**config.mk**
```make
export PLATFORM = asap7
export DESIGN_NAME = uart_cmd_ctrl_flat
export DESIGN_NICKNAME = d
export VERILOG_FILES = /design/src/rtl/uart_pkg.sv /design/src/rtl/uart_cmd_ctrl_if.sv /design/src/rtl/uart_gap_timer.sv /design/src/rtl/uart_cmd_ctrl.sv /design/src/flat_wrapper.sv
export SDC_FILE = /design/constraint.sdc
export NUM_CORES = 1
export LEC_CHECK = 0
export BUFFER_PORTS_ARGS = -buffer_cell BUFx2_ASAP7_75t_R
export CORE_MARGIN = 1
export CORE_UTILIZATION = 50
export CORNER = TC
export DETAILED_ROUTE_END_ITERATION = 7
export HOLD_SLACK_MARGIN = 2.0
export PLACE_DENSITY = 0.78
export SLEW_MARGIN = 20
export SYNTH_ARGS = -nofsm -noshare
export SYNTH_HDL_FRONTEND = slang
export SYNTH_SLANG_ARGS = --single-unit
```
**constraint.sdc**
```tcl
# times in ps, capacitances in fF
create_clock -name clk50 -period 340 [get_ports clk50]
set_input_delay 17 -clock clk50 [delete_from_list [all_inputs] [get_ports clk50]]
set_output_delay 17 -clock clk50 [all_outputs]
set_load 2 [all_outputs]
```
**src/rtl/uart_pkg.sv**
```systemverilog
// Shared constants and types for the UART command-frame controller:
// FSM states, error codes, sync byte and baud-derived timing.
package uart_pkg;

    typedef enum logic [1:0] {
        ST_IDLE = 2'd0,
        ST_ADDR = 2'd1,
        ST_DATA = 2'd2,
        ST_CSUM = 2'd3
    } state_e;

    typedef enum logic [1:0] {
        ERR_NONE    = 2'b00,
        ERR_CSUM    = 2'b01,
        ERR_TIMEOUT = 2'b10
    } err_e;

    localparam logic [7:0] DEFAULT_SYNC_BYTE = 8'hA5;

    // 115200 baud from a 50 MHz clock; a frame may stall for ten bit times
    localparam int HALF_BIT_TICS        = 217;
    localparam int BIT_TICS             = 2 * HALF_BIT_TICS;
    localparam int DEFAULT_TIMEOUT_TICS = 10 * BIT_TICS;

    function automatic logic [7:0] frame_csum(input logic [7:0] addr,
                                              input logic [7:0] data,
                                              input logic [7:0] sync);
        return addr ^ data ^ sync;
    endfunction

endpackage

```
**src/rtl/uart_cmd_ctrl_if.sv**
```systemverilog
// Byte-in / register-write-out bundle of the command-frame controller.
// The master side feeds received bytes; the slave side is the controller.
interface uart_cmd_ctrl_if;
    import uart_pkg::*;

    logic [7:0] rx_byte;
    logic       rx_valid;
    logic       wr_en;
    logic [7:0] wr_addr;
    logic [7:0] wr_data;
    logic       busy;
    logic [7:0] err_cnt;
    err_e       last_err;

    modport master (
        output rx_byte, rx_valid,
        input  wr_en, wr_addr, wr_data, busy, err_cnt, last_err
    );

    modport slave (
        input  rx_byte, rx_valid,
        output wr_en, wr_addr, wr_data, busy, err_cnt, last_err
    );

endinterface

```
**src/rtl/uart_gap_timer.sv**
```systemverilog
// Inter-byte gap counter: cleared by clr, counts while en, and pulses expire
// on the cycle the count sits at TIMEOUT_TICS-1 without a clear.
module uart_gap_timer #(
    parameter int TIMEOUT_TICS = 4340
) (
    input  logic clk50,
    input  logic rst_n,
    input  logic clr,
    input  logic en,
    output logic expire
);

    localparam int CNT_W = (TIMEOUT_TICS > 1) ? $clog2(TIMEOUT_TICS) : 1;
    localparam logic [CNT_W-1:0] CNT_LAST = CNT_W'(TIMEOUT_TICS - 1);

    logic [CNT_W-1:0] cnt_q, cnt_d;

    // Expiry restarts the count so the next frame starts from zero
    always_comb begin
        expire = en && !clr && (cnt_q == CNT_LAST);
        cnt_d  = cnt_q;
        if (clr || expire) begin
            cnt_d = '0;
        end else if (en) begin
            cnt_d = cnt_q + CNT_W'(1);
        end
    end

    always_ff @(posedge clk50 or negedge rst_n) begin
        if (!rst_n) begin
            cnt_q <= '0;
        end else begin
            cnt_q <= cnt_d;
        end
    end

endmodule

```
**src/rtl/uart_cmd_ctrl.sv**
```systemverilog
// Parses sync/addr/data/checksum frames from the serial receiver and turns
// each valid one into a single-cycle register write; bad frames are counted.
module uart_cmd_ctrl
    import uart_pkg::*;
#(
    parameter int         TIMEOUT_TICS = DEFAULT_TIMEOUT_TICS,
    parameter logic [7:0] SYNC_BYTE    = DEFAULT_SYNC_BYTE
) (
    input  logic            clk50,
    input  logic            rst_n,
    uart_cmd_ctrl_if.slave  bus
);

    state_e     state_q, state_d;
    logic [7:0] addr_q, addr_d;
    logic [7:0] data_q, data_d;
    logic       wr_en_q, wr_en_d;
    logic [7:0] wr_addr_q, wr_addr_d;
    logic [7:0] wr_data_q, wr_data_d;
    logic [7:0] err_cnt_q, err_cnt_d;
    err_e       last_err_q, last_err_d;

    logic       expire;
    logic       drop;
    err_e       drop_code;

    uart_gap_timer #(
        .TIMEOUT_TICS (TIMEOUT_TICS)
    ) u_gap_timer (
        .clk50  (clk50),
        .rst_n  (rst_n),
        .clr    (bus.rx_valid),
        .en     (state_q != ST_IDLE),
        .expire (expire)
    );

    // A byte arriving on the expiry cycle wins because expire excludes rx_valid
    always_comb begin
        state_d    = state_q;
        addr_d     = addr_q;
        data_d     = data_q;
        wr_en_d    = 1'b0;
        wr_addr_d  = wr_addr_q;
        wr_data_d  = wr_data_q;
        err_cnt_d  = err_cnt_q;
        last_err_d = last_err_q;
        drop       = 1'b0;
        drop_code  = ERR_NONE;

        case (state_q)
            ST_IDLE: begin
                if (bus.rx_valid && bus.rx_byte == SYNC_BYTE) begin
                    state_d = ST_ADDR;
                end
            end
            ST_ADDR: begin
                if (bus.rx_valid) begin
                    addr_d  = bus.rx_byte;
                    state_d = ST_DATA;
                end
            end
            ST_DATA: begin
                if (bus.rx_valid) begin
                    data_d  = bus.rx_byte;
                    state_d = ST_CSUM;
                end
            end
            ST_CSUM: begin
                if (bus.rx_valid) begin
                    state_d = ST_IDLE;
                    if (bus.rx_byte == frame_csum(addr_q, data_q, SYNC_BYTE)) begin
                        wr_en_d   = 1'b1;
                        wr_addr_d = addr_q;
                        wr_data_d = data_q;
                    end else begin
                        drop      = 1'b1;
                        drop_code = ERR_CSUM;
                    end
                end
            end
            default: state_d = ST_IDLE;
        endcase

        if (expire) begin
            state_d   = ST_IDLE;
            drop      = 1'b1;
            drop_code = ERR_TIMEOUT;
        end

        if (drop) begin
            last_err_d = drop_code;
            if (err_cnt_q != 8'hFF) begin
                err_cnt_d = err_cnt_q + 8'd1;
            end
        end
    end

    always_ff @(posedge clk50 or negedge rst_n) begin
        if (!rst_n) begin
            state_q    <= ST_IDLE;
            addr_q     <= '0;
            data_q     <= '0;
            wr_en_q    <= 1'b0;
            wr_addr_q  <= '0;
            wr_data_q  <= '0;
            err_cnt_q  <= '0;
            last_err_q <= ERR_NONE;
        end else begin
            state_q    <= state_d;
            addr_q     <= addr_d;
            data_q     <= data_d;
            wr_en_q    <= wr_en_d;
            wr_addr_q  <= wr_addr_d;
            wr_data_q  <= wr_data_d;
            err_cnt_q  <= err_cnt_d;
            last_err_q <= last_err_d;
        end
    end

    assign bus.wr_en    = wr_en_q;
    assign bus.wr_addr  = wr_addr_q;
    assign bus.wr_data  = wr_data_q;
    assign bus.busy     = (state_q != ST_IDLE);
    assign bus.err_cnt  = err_cnt_q;
    assign bus.last_err = last_err_q;

endmodule

```
**src/flat_wrapper.sv**
```systemverilog
// flat-port wrapper written by rule: the top's interface ports become plain ports
module uart_cmd_ctrl_flat import uart_pkg::*;
#(
    parameter int         TIMEOUT_TICS = DEFAULT_TIMEOUT_TICS,
    parameter logic [7:0] SYNC_BYTE    = DEFAULT_SYNC_BYTE
)
  (clk50, rst_n, bus_rx_byte, bus_rx_valid, bus_wr_en, bus_wr_addr, bus_wr_data, bus_busy, bus_err_cnt, bus_last_err);
  uart_cmd_ctrl_if bus_i ();
  input  logic clk50;
  input  logic rst_n;
  input wire logic [$bits(bus_i.rx_byte)-1:0] bus_rx_byte;
  input wire logic [$bits(bus_i.rx_valid)-1:0] bus_rx_valid;
  output wire logic [$bits(bus_i.wr_en)-1:0] bus_wr_en;
  output wire logic [$bits(bus_i.wr_addr)-1:0] bus_wr_addr;
  output wire logic [$bits(bus_i.wr_data)-1:0] bus_wr_data;
  output wire logic [$bits(bus_i.busy)-1:0] bus_busy;
  output wire logic [$bits(bus_i.err_cnt)-1:0] bus_err_cnt;
  output wire logic [$bits(bus_i.last_err)-1:0] bus_last_err;
  assign bus_i.rx_byte = bus_rx_byte;
  assign bus_i.rx_valid = bus_rx_valid;
  assign bus_wr_en = bus_i.wr_en;
  assign bus_wr_addr = bus_i.wr_addr;
  assign bus_wr_data = bus_i.wr_data;
  assign bus_busy = bus_i.busy;
  assign bus_err_cnt = bus_i.err_cnt;
  assign bus_last_err = bus_i.last_err;
  uart_cmd_ctrl #(.TIMEOUT_TICS(TIMEOUT_TICS), .SYNC_BYTE(SYNC_BYTE)) u_core (.clk50(clk50), .rst_n(rst_n), .bus(bus_i));
endmodule
```
**asap7_excerpts/config.mk**
```make
# Some lines of asap7/config.mk
# The design's config.mk overrides what is set with ?=.
export DONT_USE_CELLS          = *x1p*_ASAP7* *xp*_ASAP7*
export DONT_USE_CELLS          += SDF* ICG*
export IO_PLACER_H             ?= M4
export IO_PLACER_V             ?= M5
export PLACE_DENSITY ?= 0.60
export MIN_ROUTING_LAYER       ?= M2
export MIN_CLK_ROUTING_LAYER   ?= M4
export MAX_ROUTING_LAYER       ?= M7
```
**asap7_excerpts/tech.lef**
```lef
# Some lines of asap7/lef/asap7_tech_1x_201209.lef
LAYER M2
  TYPE ROUTING ;
  DIRECTION HORIZONTAL ;
  WIDTH 0.018 ;
  PITCH 0.045 0.036 ;
END M2
LAYER M3
  TYPE ROUTING ;
  DIRECTION VERTICAL ;
  PITCH 0.036 ;
  WIDTH 0.018 ;
END M3
LAYER M4
  TYPE ROUTING ;
  DIRECTION HORIZONTAL ;
  PITCH 0.048 ;
  WIDTH 0.024 ;
END M4
LAYER M5
  TYPE ROUTING ;
  DIRECTION VERTICAL ;
  PITCH 0.048 ;
  WIDTH 0.024 ;
END M5
LAYER M6
  TYPE ROUTING ;
  DIRECTION HORIZONTAL ;
  PITCH 0.064 ;
  WIDTH 0.032 ;
END M6
LAYER M7
  TYPE ROUTING ;
  DIRECTION VERTICAL ;
  PITCH 0.064 ;
  WIDTH 0.032 ;
  TYPE ROUTING ;
  DIRECTION VERTICAL ;
END M7
# Some lines of asap7/lef/asap7sc7p5t_28_R_1x_220121a.lef
SITE asap7sc7p5t
  CLASS CORE ;
  SIZE 0.054 BY 0.270 ;
END asap7sc7p5t
```
**asap7_excerpts/setRC.tcl**
```tcl
# Some lines of asap7/setRC.tcl
# kohm/um and fF/um, for estimates until the routed wires are extracted.
set_layer_rc -layer M2 -resistance 4.62311E-02 -capacitance 1.84542E-01
set_layer_rc -layer M3 -resistance 3.63251E-02 -capacitance 1.53955E-01
set_layer_rc -layer M4 -resistance 2.03083E-02 -capacitance 1.89434E-01
set_layer_rc -layer M5 -resistance 1.93005E-02 -capacitance 1.71593E-01
set_layer_rc -layer M6 -resistance 1.18619E-02 -capacitance 1.76146E-01
set_layer_rc -layer M7 -resistance 1.25311E-02 -capacitance 1.47030E-01
set_wire_rc -signal -resistance 3.23151E-02 -capacitance 1.73323E-01
set_wire_rc -clock -resistance 5.13971E-02 -capacitance 1.44549E-01
```
**asap7_excerpts/cells.lib**
```liberty
/* Parts of the Liberty data used for synthesis and timing (excerpt, values as in the source). It
   holds, for a selection of cell families, the type with the most instances after synthesis (run
   1). It also covers part of the worst setup path after layout (run 1). Delay tables are given for
   some arcs of that path, cut to the rows and columns near its slews and loads. Where several
   tables fit an arc's edges, the slowest sets its delay; tables that set no delay on this path are
   left out. Units and nominal conditions, the same in each file, are given once. Everything else is
   left out. */
/* asap7/lib/NLDM/asap7sc7p5t_AO_RVT_TT_nldm_211120.lib.gz */
library (asap7sc7p5t_AO_RVT_TT_nldm_211120) {
  delay_model : table_lookup;
  capacitive_load_unit (1,ff);
  leakage_power_unit : "1pW";
  time_unit : "1ps";
  voltage_unit : "1V";
  nom_temperature : 25;
  nom_voltage : 0.7;
  operating_conditions (PVT_0P7V_25C) {
    process : 1;
    temperature : 25;
    voltage : 0.7;
  }
  lu_table_template (delay_template_7x7_x1) {
    variable_1 : input_net_transition;
    variable_2 : total_output_net_capacitance;
  }
  cell (AOI211x1_ASAP7_75t_R) {
    area : 0.17496;
    pin (Y) {
      direction : output;
      function : "(!A1 * !B * !C) + (!A2 * !B * !C)";
      max_capacitance : 46.08;
      timing () {
        related_pin : "A2";
        timing_sense : negative_unate;
        timing_type : combinational;
        cell_fall (delay_template_7x7_x1) {
          index_1 ("20, 40");
          index_2 ("2.88, 5.76, 11.52");
          values ( \
            "32.1728, 48.5665, 81.4881", \
            "38.8025, 55.4117, 88.0605" \
          );
        }
      }
    }
    pin (A1) {
      direction : input;
      capacitance : 0.821352;
    }
    pin (A2) {
      direction : input;
      capacitance : 0.905058;
    }
    pin (B) {
      direction : input;
      capacitance : 0.880672;
    }
    pin (C) {
      direction : input;
      capacitance : 0.96419;
    }
  }
}
/* asap7/lib/NLDM/asap7sc7p5t_INVBUF_RVT_TT_nldm_220122.lib.gz */
library (asap7sc7p5t_INVBUF_RVT_TT_nldm_211120) {
  cell (INVx1_ASAP7_75t_R) {
    area : 0.04374;
    leakage_power () {
      value : 51.1588;
    }
    pin (Y) {
      direction : output;
      function : "!A";
      max_capacitance : 46.08;
    }
    pin (A) {
      direction : input;
      capacitance : 0.619928;
    }
  }
}
/* asap7/lib/NLDM/asap7sc7p5t_OA_RVT_TT_nldm_211120.lib.gz */
library (asap7sc7p5t_OA_RVT_TT_nldm_211120) {
  lu_table_template (delay_template_7x7_x1) {
    variable_1 : input_net_transition;
    variable_2 : total_output_net_capacitance;
  }
  cell (OA211x2_ASAP7_75t_R) {
    area : 0.11664;
    pin (Y) {
      direction : output;
      function : "(A1 * B * C) + (A2 * B * C)";
      max_capacitance : 92.16;
      timing () {
        related_pin : "A2";
        timing_sense : positive_unate;
        timing_type : combinational;
        cell_fall (delay_template_7x7_x1) {
          index_1 ("40, 80, 160");
          index_2 ("1.44, 2.88");
          values ( \
            "42.454, 46.3592", \
            "53.2941, 57.3994", \
            "68.507, 72.948" \
          );
        }
      }
    }
    pin (A1) {
      direction : input;
      capacitance : 0.488092;
    }
    pin (A2) {
      direction : input;
      capacitance : 0.516908;
    }
    pin (B) {
      direction : input;
      capacitance : 0.393812;
    }
    pin (C) {
      direction : input;
      capacitance : 0.404454;
    }
  }
}
/* asap7/lib/NLDM/asap7sc7p5t_SEQ_RVT_TT_nldm_220123.lib */
library (asap7sc7p5t_SEQ_RVT_TT_nldm_220123) {
  lu_table_template (delay_template_7x7) {
    variable_1 : input_net_transition;
    variable_2 : total_output_net_capacitance;
  }
  cell (DFFASRHQNx1_ASAP7_75t_R) {
    area : 0.37908;
    leakage_power () {
      value : 288.555;
    }
    pin (QN) {
      direction : output;
      function : "IQN";
      max_capacitance : 46.08;
      timing () {
        related_pin : "CLK";
        timing_sense : non_unate;
        timing_type : rising_edge;
        cell_rise (delay_template_7x7) {
          index_1 ("20, 40");
          index_2 ("2.88, 5.76");
          values ( \
            "70.0939, 84.197", \
            "75.668, 89.7751" \
          );
        }
      }
    }
    pin (CLK) {
      direction : input;
      capacitance : 0.462899;
    }
    pin (D) {
      direction : input;
      capacitance : 0.561679;
    }
    pin (RESETN) {
      direction : input;
      capacitance : 0.73979;
    }
    pin (SETN) {
      direction : input;
      capacitance : 1.07945;
    }
    ff (IQN,IQNN) {
      clear : "!SETN";
      clocked_on : "CLK";
      next_state : "!D";
      preset : "!RESETN";
    }
  }
}
/* asap7/lib/NLDM/asap7sc7p5t_SIMPLE_RVT_TT_nldm_211120.lib.gz */
library (asap7sc7p5t_SIMPLE_RVT_TT_nldm_211120) {
  lu_table_template (delay_template_7x7_x1) {
    variable_1 : input_net_transition;
    variable_2 : total_output_net_capacitance;
  }
  cell (AND4x1_ASAP7_75t_R) {
    area : 0.10206;
    pin (Y) {
      direction : output;
      function : "(A * B * C * D)";
      max_capacitance : 46.08;
      timing () {
        related_pin : "D";
        timing_sense : positive_unate;
        timing_type : combinational;
        cell_rise (delay_template_7x7_x1) {
          index_1 ("20, 40, 80");
          index_2 ("1.44, 2.88");
          values ( \
            "36.2086, 43.1849", \
            "38.8643, 45.865", \
            "42.8539, 50.0161" \
          );
        }
      }
    }
    pin (A) {
      direction : input;
      capacitance : 0.59462;
    }
    pin (B) {
      direction : input;
      capacitance : 0.552521;
    }
    pin (C) {
      direction : input;
      capacitance : 0.549304;
    }
    pin (D) {
      direction : input;
      capacitance : 0.567779;
    }
  }
  cell (NAND2x1_ASAP7_75t_R) {
    area : 0.08748;
    leakage_power () {
      value : 91.2355;
    }
    pin (Y) {
      direction : output;
      function : "(!A) + (!B)";
      max_capacitance : 46.08;
    }
    pin (A) {
      direction : input;
      capacitance : 0.990183;
    }
    pin (B) {
      direction : input;
      capacitance : 0.990331;
    }
  }
  cell (NOR2x1_ASAP7_75t_R) {
    area : 0.08748;
    leakage_power () {
      value : 82.0628;
    }
    pin (Y) {
      direction : output;
      function : "(!A * !B)";
      max_capacitance : 46.08;
    }
    pin (A) {
      direction : input;
      capacitance : 1.00136;
    }
    pin (B) {
      direction : input;
      capacitance : 1.01718;
    }
  }
  cell (XNOR2x1_ASAP7_75t_R) {
    area : 0.17496;
    pin (Y) {
      direction : output;
      function : "(A * B) + (!A * !B)";
      max_capacitance : 46.08;
      timing () {
        related_pin : "A";
        timing_sense : positive_unate;
        timing_type : combinational;
        when : "B";
        cell_rise (delay_template_7x7_x1) {
          index_1 ("40, 80");
          index_2 ("1.44, 2.88, 5.76");
          values ( \
            "30.9303, 34.5007, 40.7418", \
            "38.1069, 41.7571, 48.1008" \
          );
        }
      }
      timing () {
        related_pin : "B";
        timing_sense : positive_unate;
        timing_type : combinational;
        when : "A";
        cell_rise (delay_template_7x7_x1) {
          index_1 ("10, 20, 40, 80");
          index_2 ("0.72, 1.44, 2.88");
          values ( \
            "20.511, 22.589, 26.14", \
            "22.8288, 24.8575, 28.4191", \
            "26.5616, 28.6793, 32.3506", \
            "32.2689, 34.4642, 38.1911" \
          );
        }
      }
      timing () {
        related_pin : "B";
        timing_sense : negative_unate;
        timing_type : combinational;
        when : "!A";
        cell_rise (delay_template_7x7_x1) {
          index_1 ("5, 10, 20, 40");
          index_2 ("0.72, 1.44");
          values ( \
            "10.1242, 13.0372", \
            "11.5028, 14.4283", \
            "13.9732, 17.0987", \
            "17.5456, 21.2578" \
          );
        }
      }
    }
    pin (A) {
      direction : input;
      capacitance : 1.51956;
    }
    pin (B) {
      direction : input;
      capacitance : 1.51635;
    }
  }
}
```
# The excerpt's cells in the synthesized netlist (run 1)
# lib_cell count area_um2
set synth_cell_usage {}
lappend synth_cell_usage {DFFASRHQNx1 58 21.987}
lappend synth_cell_usage {INVx1 41 1.793}
lappend synth_cell_usage {NAND2x1 22 1.925}
lappend synth_cell_usage {NOR2x1 22 1.925}
lappend synth_cell_usage {XNOR2x1 19 3.324}
lappend synth_cell_usage {OA211x2 8 0.933}
lappend synth_cell_usage {AND4x1 7 0.714}
lappend synth_cell_usage {AOI211x1 1 0.175}
lappend synth_cell_usage {{types not in the excerpt (18)} 96 9.667}
lappend synth_cell_usage {total 274 42.442}

# Cell delays on the worst setup path of the routed design (run 1)
# Loads are pin plus wire capacitance. Wire resistance can move a delay away from a plain table lookup.
dict set report layout_path_start {
  path_kind {flip-flop to flip-flop}
  launch_clk_at_ps 60.0
}
# lib_cell arc edges wire_delay_in_ps input_transition_ps fanout load_cap_fF cell_delay_ps out_arrival_ps
set layout_arcs {}
lappend layout_arcs {DFFASRHQNx1 CLK->QN rise->rise 0.0 28.0 3 3.99 77.6 137.7}
lappend layout_arcs {XNOR2x1 A->Y rise->rise 0.2 50.0 1 1.57 33.0 170.9}
lappend layout_arcs {XNOR2x1 B->Y rise->rise 0.1 29.4 1 0.62 24.3 195.3}
lappend layout_arcs {AND4x1 D->Y rise->rise 0.0 22.2 2 1.86 38.4 233.8}
lappend layout_arcs {AOI211x1 A2->Y rise->fall 0.3 24.9 10 7.44 59.2 293.2}
lappend layout_arcs {OA211x2 A2->Y fall->fall 1.4 106.6 1 1.55 58.7 353.2}
lappend layout_arcs {XNOR2x1 B->Y fall->rise 0.1 17.0 1 0.69 13.1 366.4}
dict set report layout_capture {
  t_arrival_ps 366.4
  t_required_ps 380.5
  slack_ps 14.0
}

==> results of run 1 <==
-- logic make-up (layout without fill, tap and decap cells) --
| logic type | Yosys count | after routing | synth area share, % |
|---|---|---|---|
| compound gates | 55 | 55 | 13.6 |
| flops | 58 | 58 | 51.8 |
| buf+inv | 51 | 121 | 6.08 |
| xor+xnor | 27 | 27 | 11.0 |
| simple gates | 82 | 82 | 17.5 |
| other cells | 1 | 58 | 0.103 |
-- cell type report --
cell class	count	share of cell area [%]
tie cells	58	4.79
clock inverters	1	0.138
repair buffers	65	10.1
well taps	66	3.64
clock buffers	14	2.75
multi-input cells	164	33.7
flip-flops and latches	58	41.5
inverters	41	3.39
-- worst max-delay path, cell delays in order (launching register included) --
cell	delay (ps)
DFFASRHQNx1	78
XNOR2x1	33
XNOR2x1	24
AND4x1	38
AOI211x1	59
OA211x2	59
XNOR2x1	13
-- worst paths after layout --
check / to / cells after the start
hold reg to reg: u_core.bus.last_err[1] / 1
hold / removal: u_core.addr_q[4] / 4
setup / recovery: u_core.bus.err_cnt[1] / 6
max in group asynchronous: u_core.bus.err_cnt[4] / 6
min in group asynchronous: u_core.data_q[3] / 5
setup reg to reg: u_core.bus.err_cnt[1] / 6
-- registers in the layout, indices dropped and copies added, names as in the netlist --
name	cells
u_core.bus.wr_data	8
u_core.bus.last_err	2
u_core.bus.wr_en	1
u_core.addr_q	8
u_core.u_gap_timer.cnt_q	13
u_core.bus.err_cnt	8
u_core.bus.wr_addr	8
u_core.data_q	8
u_core.state_q	2
-- Yosys cell counts --
cell,n,area (µm²)
NAND2x1,22,1.92
OAI21x1,5,0.583
AND3x1,7,0.612
OR2x2,2,0.175
DFFASRHQNx1,58,22.0
AND4x2,1,0.117
BUFx3,4,0.350
AND4x1,7,0.714
AOI21x1,2,0.233
OR3x1,9,0.787
XNOR2x2,3,0.481
INVx1,41,1.79
XOR2x2,1,0.160
OA211x2,8,0.933
NOR2x1,22,1.92
OA21x2,19,1.94
AOI211x1,1,0.175
XOR2x1,4,0.700
AO21x1,19,1.66
AO211x2,1,0.233
NOR3x1,1,0.160
XNOR2x1,19,3.32
TIEHIx1,1,0.0437
OR4x1,2,0.204
AND2x2,9,0.787
BUFx2,6,0.437
-- what timing repair did --
| item | CTS | global route |
|---|---|---|
| endpoints found under the setup margin | 0 | 0 |
| hold endpoints to repair | 19 | 58 |
| hold buffers | 19 | 4 |
-- layer usage --
layer  vias up  share of wire (%)  global-route usage, %
M3         165                 47                   13.1
M4          30                 11                   2.13
M7           -                  0                      0
M1        1027                  -                      -
M5           0                4.6                   3.72
M2        1499                 37                   16.6
M6           0                  0                      0
-- per-stage QoR --
step | std cells | util, % | power (W) | worst slack [ps] | hold slack [ps]
after detailed placement | 427 | 60.0 | 0.000546 | 15.1 | 48.5
after global placement | 427 | 60.0 | 0.000541 | 20.4 | 48.3
after global routing | 467 | 64.7 | 0.000714 | 1.17 | 10.2
after CTS | 461 | 63.6 | 0.000688 | 14.1 | 7.69
final | 467 | 64.7 | 0.000688 | 14.0 | 14.0
after floorplan | 331 | - | 0.000498 | 34.7 | -4.16
-- power breakdown --
part / internal [W] / switching (W) / total, W
clock network: 0.0000719 / 0.0000694 / 0.000141
registers: 0.000237 / 0.0000567 / 0.000294
logic: 0.000137 / 0.000116 / 0.000253
==> results.cfg, run 1 <==
[critical_path]
r2r_setup_slack_ps = 14
critPathCaptureType = flip-flop
timing.rr.start = u_core.addr_q[7]
crit_fanout = 10
cp.required_ps = 380
cp-start-kind = flip-flop
cp-startpoint = u_core.addr_q[7]
worstSetupPathType = flip-flop to flip-flop
cp.arrival_ps = 366

[floorplan]
row_count = 33
coreArea_um2 = 81.8
die_h_um = 11.2
start_util_pct = 51.9
num_io_pins = 39
die_width_um = 11.2
die_area_um2 = 126

[placement]
hpwlAfterDp_um = 468
gp_congestion = 0.503
port_buffers = 38
post_dp_cell_area_um2 = 49.1

[cts]
clk-insertion-delay-late_ps = 61
cts_buffers = 9
cts_tree = done
clock_path_buffers = 2
cts_root_buffer = BUFx2
cts_max_level = 3
post_cts_resized = 0
post_cts.repair.setup_buffers = 0
clk_pin_slew_ps = 29
cts.sinks = 58

[cells_and_area]
diodes = 0
multiInputGateArea_um2 = 17.8
layout_common_cells = BUFx2 (71), DFFASRHQNx1 (58), TIEHIx1 (58)
layout.area.seq_um2 = 22.0
nets = 408
num-fill-cells = 438
areaGrowthSynthToFinish_pct = 24.7
stdcell_area_um2 = 52.9
drive_gt1_share_pct = 30.9
final_common_cell = BUFx2

[drt]
vias_per_cell = 5.83
vias = 2721
drtIter0Drc = 94
wl_m4_um = 72
wl_m2_um = 252
dr_wl_m3_um = 319
wl_per_cell_um = 1.45
drcViolationCount = 0
ant_nets = 0
dr.pass1.iters = 4
routed_wirelength_um = 676

[timing]
clock_skew_ps = 5.48
slew_headroom_pct = 54.0
worst_pin_slew_ps = 147
setup_viol = 0
finalCriticalPeriod_ps = 326
setup-tns-final_ps = 0
timing.final.crit_share_pct = 95.9
drv_slew = 0
max_freq_mhz = 3070
finalHoldViolCount = 0
rsz0062_at_grt = no

[synthesis]
synth_cell_type_count = 26
synthesis.area_um2 = 42.4
syn_inst = 274
ys_seq_elements = 58
ys_warn_count = 1
postSynthAreaPerCell_um2 = 0.155
yosysSeqAreaShare_pct = 51.8

[global_routing]
grt_pass1_wl_mm = 1.16
track_usage_pct = 7.17
grt_max_degree = 59
grt_pass1_vias = 2563
gr-total-overflow = 0

[min_path]
min_path_type = primary input to flip-flop
holdCritStartpoint = bus_rx_byte[4]

[pwr]
peakVddDrop_mv = 4.03
power_density_nw_per_um2 = 13000
p_leak_nw = 39.0

[flow_run]
drv_cap = 0

[outcome]
status = completed
No activity file was read; power rests on OpenSTA's default activity.
==> run 2, diff against run 1 <==
- BUFFER_PORTS_ARGS: -buffer_cell BUFx2_ASAP7_75t_R -> -buffer_cell BUFx3_ASAP7_75t_R
==> run 2 against run 1 <==
Against the previous run: register-to-register slack hardly changed; combinational power rose by 3%; total power rose by 4.2%; wire length grew 2.8%; clock-buffer cell count unchanged; largest cell class unchanged; highest routed layer unchanged.
==> results.cfg, run 2 (synthesized netlist as in run 1, its figures left out) <==
[critical_path]
cp.required_ps = 382
critPathCaptureType = flip-flop
worstReg2RegEnd = u_core.bus.err_cnt[1]
cp-start-kind = flip-flop
rr_worst_depth = 6
timing.rr.start = u_core.data_q[6]
cp.arrival_ps = 368
crit_fanout = 10
worstSetupPathType = flip-flop to flip-flop
r2r_setup_slack_ps = 14

[cells_and_area]
areaGrowthSynthToFinish_pct = 25.3
num-fill-cells = 426
diodes = 0
drive_gt1_share_pct = 30.9
regMostFlops = u_core.u_gap_timer.cnt_q
largest_reg_flops = 13
nets = 407
layout_common_cells = DFFASRHQNx1 (58), TIEHIx1 (58), INVx1 (41)

[min_path]
min_path_type = primary input to async pin

[floorplan]
die_width_um = 11.2
coreArea_um2 = 81.8
num_io_pins = 39
die_area_um2 = 126
row_count = 33
die_h_um = 11.2
start_util_pct = 51.9

[global_routing]
track_usage_pct = 7.40
grt_max_degree = 52
grt_pass1_vias = 2631
grt_pass1_wl_mm = 1.18
gr-total-overflow = 0

[drt]
wl_m4_um = 74
vias = 2690
drcViolationCount = 0
wl_per_cell_um = 1.49
routed_wirelength_um = 695
ant_nets = 0
drtIter0Drc = 85
vias_per_cell = 5.76
top_layer_used = M5
dr_wl_m3_um = 333
dr.pass1.iters = 3
wl_m2_um = 259

[cts]
clk_pin_slew_ps = 30
clock_path_buffers = 2
post_cts_resized = 0
cts_tree = done
cts_max_level = 3
cts.sinks = 58
cts_buffers = 9
cts_root_buffer = BUFx2
clk-insertion-delay-late_ps = 63

[timing]
drv_slew = 0
rsz0062_at_grt = no
slew_headroom_pct = 31.8
clock_skew_ps = 5.32
whs_ps = 9.16
max_freq_mhz = 3070
worst_pin_slew_ps = 218
timing.final.crit_share_pct = 95.8
finalCriticalPeriod_ps = 326
setup_viol = 0
setup-tns-final_ps = 0
finalHoldViolCount = 0

[placement]
port_buffers = 38
gp_congestion = 0.502
hpwlAfterDp_um = 481

[pwr]
peakVddDrop_mv = 4.07
power_density_nw_per_um2 = 13500
p_leak_nw = 40.7

[outcome]
status = completed

[flow_run]
drv_cap = 0
[run 2: cell types whose count changed in the layout (fill, tap and decap cells not counted)]
cell,delta
BUFx2,-38
BUFx8,-2
BUFx16f,-2
BUFx10,+3
BUFx3,+38
INVx3,+1
[run 2: stage by stage]
step                      total power [W]  instance area (µm²)  util (%)  setup WS (ps)  cells
after global placement           0.000551                 49.6      60.7           20.7    427
after detailed placement         0.000555                 49.6      60.7           13.4    427
final                            0.000717                 53.2      65.0           14.4    467
after global routing             0.000742                 53.2      65.0           1.24    467
after CTS                        0.000719                 53.1      64.9           12.3    466
after floorplan                  0.000498                 44.9         -           34.7    331
[run 2: worst max-delay path, stage by stage (launching register included)]
cell and delay, ps:
DFFASRHQNx1 77, XOR2x1 32, XNOR2x1 25, AND4x1 37, AOI211x1 59, OA211x2 59, XNOR2x1 14
[run 2: how the worst max path moves through the flow]
stage | start | endpoint | depth (start not counted)
finish | u_core.data_q[6] | u_core.bus.err_cnt[1] | 6
global route | u_core.data_q[6] | u_core.bus.err_cnt[1] | 6
CTS | u_core.data_q[6] | u_core.bus.err_cnt[1] | 6
detailed placement | u_core.addr_q[7] | u_core.bus.err_cnt[6] | 6
global placement | u_core.data_q[3] | u_core.bus.err_cnt[3] | 6
floorplan | u_core.addr_q[7] | u_core.bus.err_cnt[3] | 6
[run 2: what timing repair did]
item                       CTS  global route
hold buffers                23             1
setup buffers                0             0
setup endpoints to repair    0             0
hold endpoints to repair    77             2
[run 2: cell type report]
type,instances,area [µm²],share of cell area (%)
clock buffers,14,1.65,3.10
clock inverters,2,0.146,0.274
inverters,41,1.79,3.37
multi-input cells,164,17.8,33.5
flip-flops and latches,58,22.0,41.3
well taps,66,1.92,3.62
tie cells,58,2.54,4.77
repair buffers,64,5.31,9.98
[run 2: metal layers]
| metal | GRT usage, % | vias to the layer above |
|---|---|---|
| M4 | 2.87 | 27 |
| M7 | 0 | - |
| M5 | 3.18 | 0 |
| M6 | 0 | 0 |
| M3 | 14.2 | 141 |
| M2 | 16.4 | 1492 |
| M1 | - | 1030 |
[run 2: power by group]
| group | internal [W] | leakage, nW | switching [W] | total [W] |
|---|---|---|---|---|
| registers | 0.000237 | 9.40 | 0.0000565 | 0.000294 |
| clock network | 0.0000874 | 2.23 | 0.0000749 | 0.000162 |
| logic | 0.000143 | 29.0 | 0.000118 | 0.000261 |
==> run 3, diff against run 2 <==
- REMOVE_ABC_BUFFERS: unset -> 1
==> run 3 against run 2 <==
Against the previous run: via count increased by 3.8%; total power decreased by 2.6%; non-clock buffer count increased by 4; worst hold slack improved by 2.6 ps; wire length increased by 2.4%; core utilization increased by 0.071 points; critical path depth unchanged; final cell count increased by 0.86%; global-route usage increased by 0.057 points; largest cell class unchanged.
==> results.cfg, run 3 (synthesized netlist as in run 1, its figures left out) <==
[cts]
cts_buffers = 9
clk_pin_slew_ps = 29
cts_root_buffer = BUFx2
cts.sinks = 58
clk-insertion-delay-late_ps = 60
cts_tree = done
clock_path_buffers = 2
cts_max_level = 3

[placement]
hpwlAfterDp_um = 492
post_dp_cell_area_um2 = 50.0
gp_congestion = 0.514
port_buffers = 38

[cells_and_area]
drive_gt1_share_pct = 31.6
areaGrowthSynthToFinish_pct = 25.4
diodes = 0
regMostFlops = u_core.u_gap_timer.cnt_q
nets = 411
stdcell_area_um2 = 53.2
largest_reg_flops = 13
layout_common_cells = DFFASRHQNx1 (58), TIEHIx1 (58), BUFx3 (43)
postLayoutCoreUtil_pct = 65.1

[timing]
setup_viol = 0
max_freq_mhz = 3100
worst_pin_slew_ps = 213
finalHoldViolCount = 0
slew_headroom_pct = 33.3
whs_ps = 11.8
finalCriticalPeriod_ps = 323
timing.final.crit_share_pct = 95.0
clock_skew_ps = 5.09
rsz0062_at_grt = no
drv_slew = 0
setup-tns-final_ps = 0

[pwr]
internal_power_w = 0.000452
p_leak_nw = 40.7
p_sw_share_pct = 35.3
p_comb_share_pct = 38.5
p_sw_w = 0.000246
peakVddDrop_mv = 3.89
clkPwrFrac_pct = 19.6
power_density_nw_per_um2 = 13100
seqPwrFrac_pct = 41.9

[outcome]
status = completed

[critical_path]
cp-start-kind = flip-flop
critPathCaptureType = flip-flop
crit_fanout = 9
cp.arrival_ps = 363
cp.required_ps = 380
worstSetupPathType = flip-flop to flip-flop

[drt]
wl_per_cell_um = 1.51
ant_nets = 0
dr.pass1.iters = 4
routed_wirelength_um = 712
drcViolationCount = 0
vias = 2793
drtIter0Drc = 108
vias_per_cell = 5.93

[global_routing]
gr-total-overflow = 0
grt_pass1_wl_mm = 1.19
grt_max_degree = 49
track_usage_pct = 7.46
grt_pass1_vias = 2614

[floorplan]
num_io_pins = 39
die_h_um = 11.2
row_count = 33
die_area_um2 = 126
die_width_um = 11.2
start_util_pct = 51.9
coreArea_um2 = 81.8

[min_path]
min_path_type = primary input to flip-flop

[flow_run]
drv_cap = 0
## run 3: changes by cell type in the layout (fill, tap and decap cells not counted), sizes merged
cell and change:
INV -1, BUF +5
## run 3: worst paths after layout
path | from | end | slack, ps | cells after the start
setup / recovery | u_core.addr_q[7] | u_core.bus.err_cnt[4] | 17 | 6
hold / removal | bus_rx_byte[3] | u_core.addr_q[3] | 12 | 4
setup reg to reg | u_core.addr_q[7] | u_core.bus.err_cnt[4] | 17 | 6
hold reg to reg | u_core.bus.last_err[1] | u_core.bus.last_err[1] | 56 | 1
max in group asynchronous | rst_n | u_core.bus.err_cnt[3] | 236 | 5
min in group asynchronous | rst_n | u_core.addr_q[0] | 16 | 5
## run 3: power by group through the flow
stage / registers [W] / clock network (W) / logic [W]
final: 0.000293 / 0.000137 / 0.000269
after detailed placement: 0.000298 / 0 / 0.000263
after floorplan: 0.000293 / 0 / 0.000201
after global routing: 0.000297 / 0.000145 / 0.000281
after CTS: 0.000293 / 0.000139 / 0.000269
after global placement: 0.000297 / 0 / 0.000258
## run 3: timing repair
| action | in CTS | in global routing |
|---|---|---|
| hold endpoints to repair | 78 | 0 |
| setup buffers | 0 | 0 |
| hold buffers | 24 | 0 |
| resized for setup | 0 | 0 |
## run 3: worst max-delay path, cell delays in order (launching register included)
cell and delay [ps]:
DFFASRHQNx1 78, XNOR2x1 33, XNOR2x1 25, AND4x1 40
AOI211x1 56, OA211x2 57, XNOR2x1 14
## run 3: final cells by class
| class | instances | area, µm² |
|---|---|---|
| Clock buffer | 15 | 1.43 |
| Clock inverter | 1 | 0.0729 |
| Fill cell | 445 | 28.6 |
| Sequential cell | 58 | 22.0 |
| Timing Repair Buffer | 68 | 5.66 |
| Tap cell | 66 | 1.92 |
| Multi-Input combinational cell | 164 | 17.8 |
| Inverter | 41 | 1.79 |
| Tie cell | 58 | 2.54 |
## run 3: metal layers
layer  global-route usage, %  share of wire (%)  vias to the layer above  routed length (µm)
M1                         -                  -                     1044                   -
M2                      16.6                 35                     1535                 250
M3                      14.7                 51                      180                 361
M4                      2.00                 10                       34                  72
M5                      3.45                3.9                        0                  28
M6                         0                  0                        0                   0
M7                         0                  0                        -                   0
## run 3: metrics by stage
step | std cells | setup slack (ps) | power [W]
6_report | 471 | 17.1 | 0.000698
5_1_grt | 471 | 11.2 | 0.000723
4_1_cts | 471 | 18.8 | 0.000701
3_5_place_dp | 431 | 23.5 | 0.000561
3_3_place_gp | 431 | 27.7 | 0.000555
2_1_floorplan | 321 | -27.4 | 0.000494
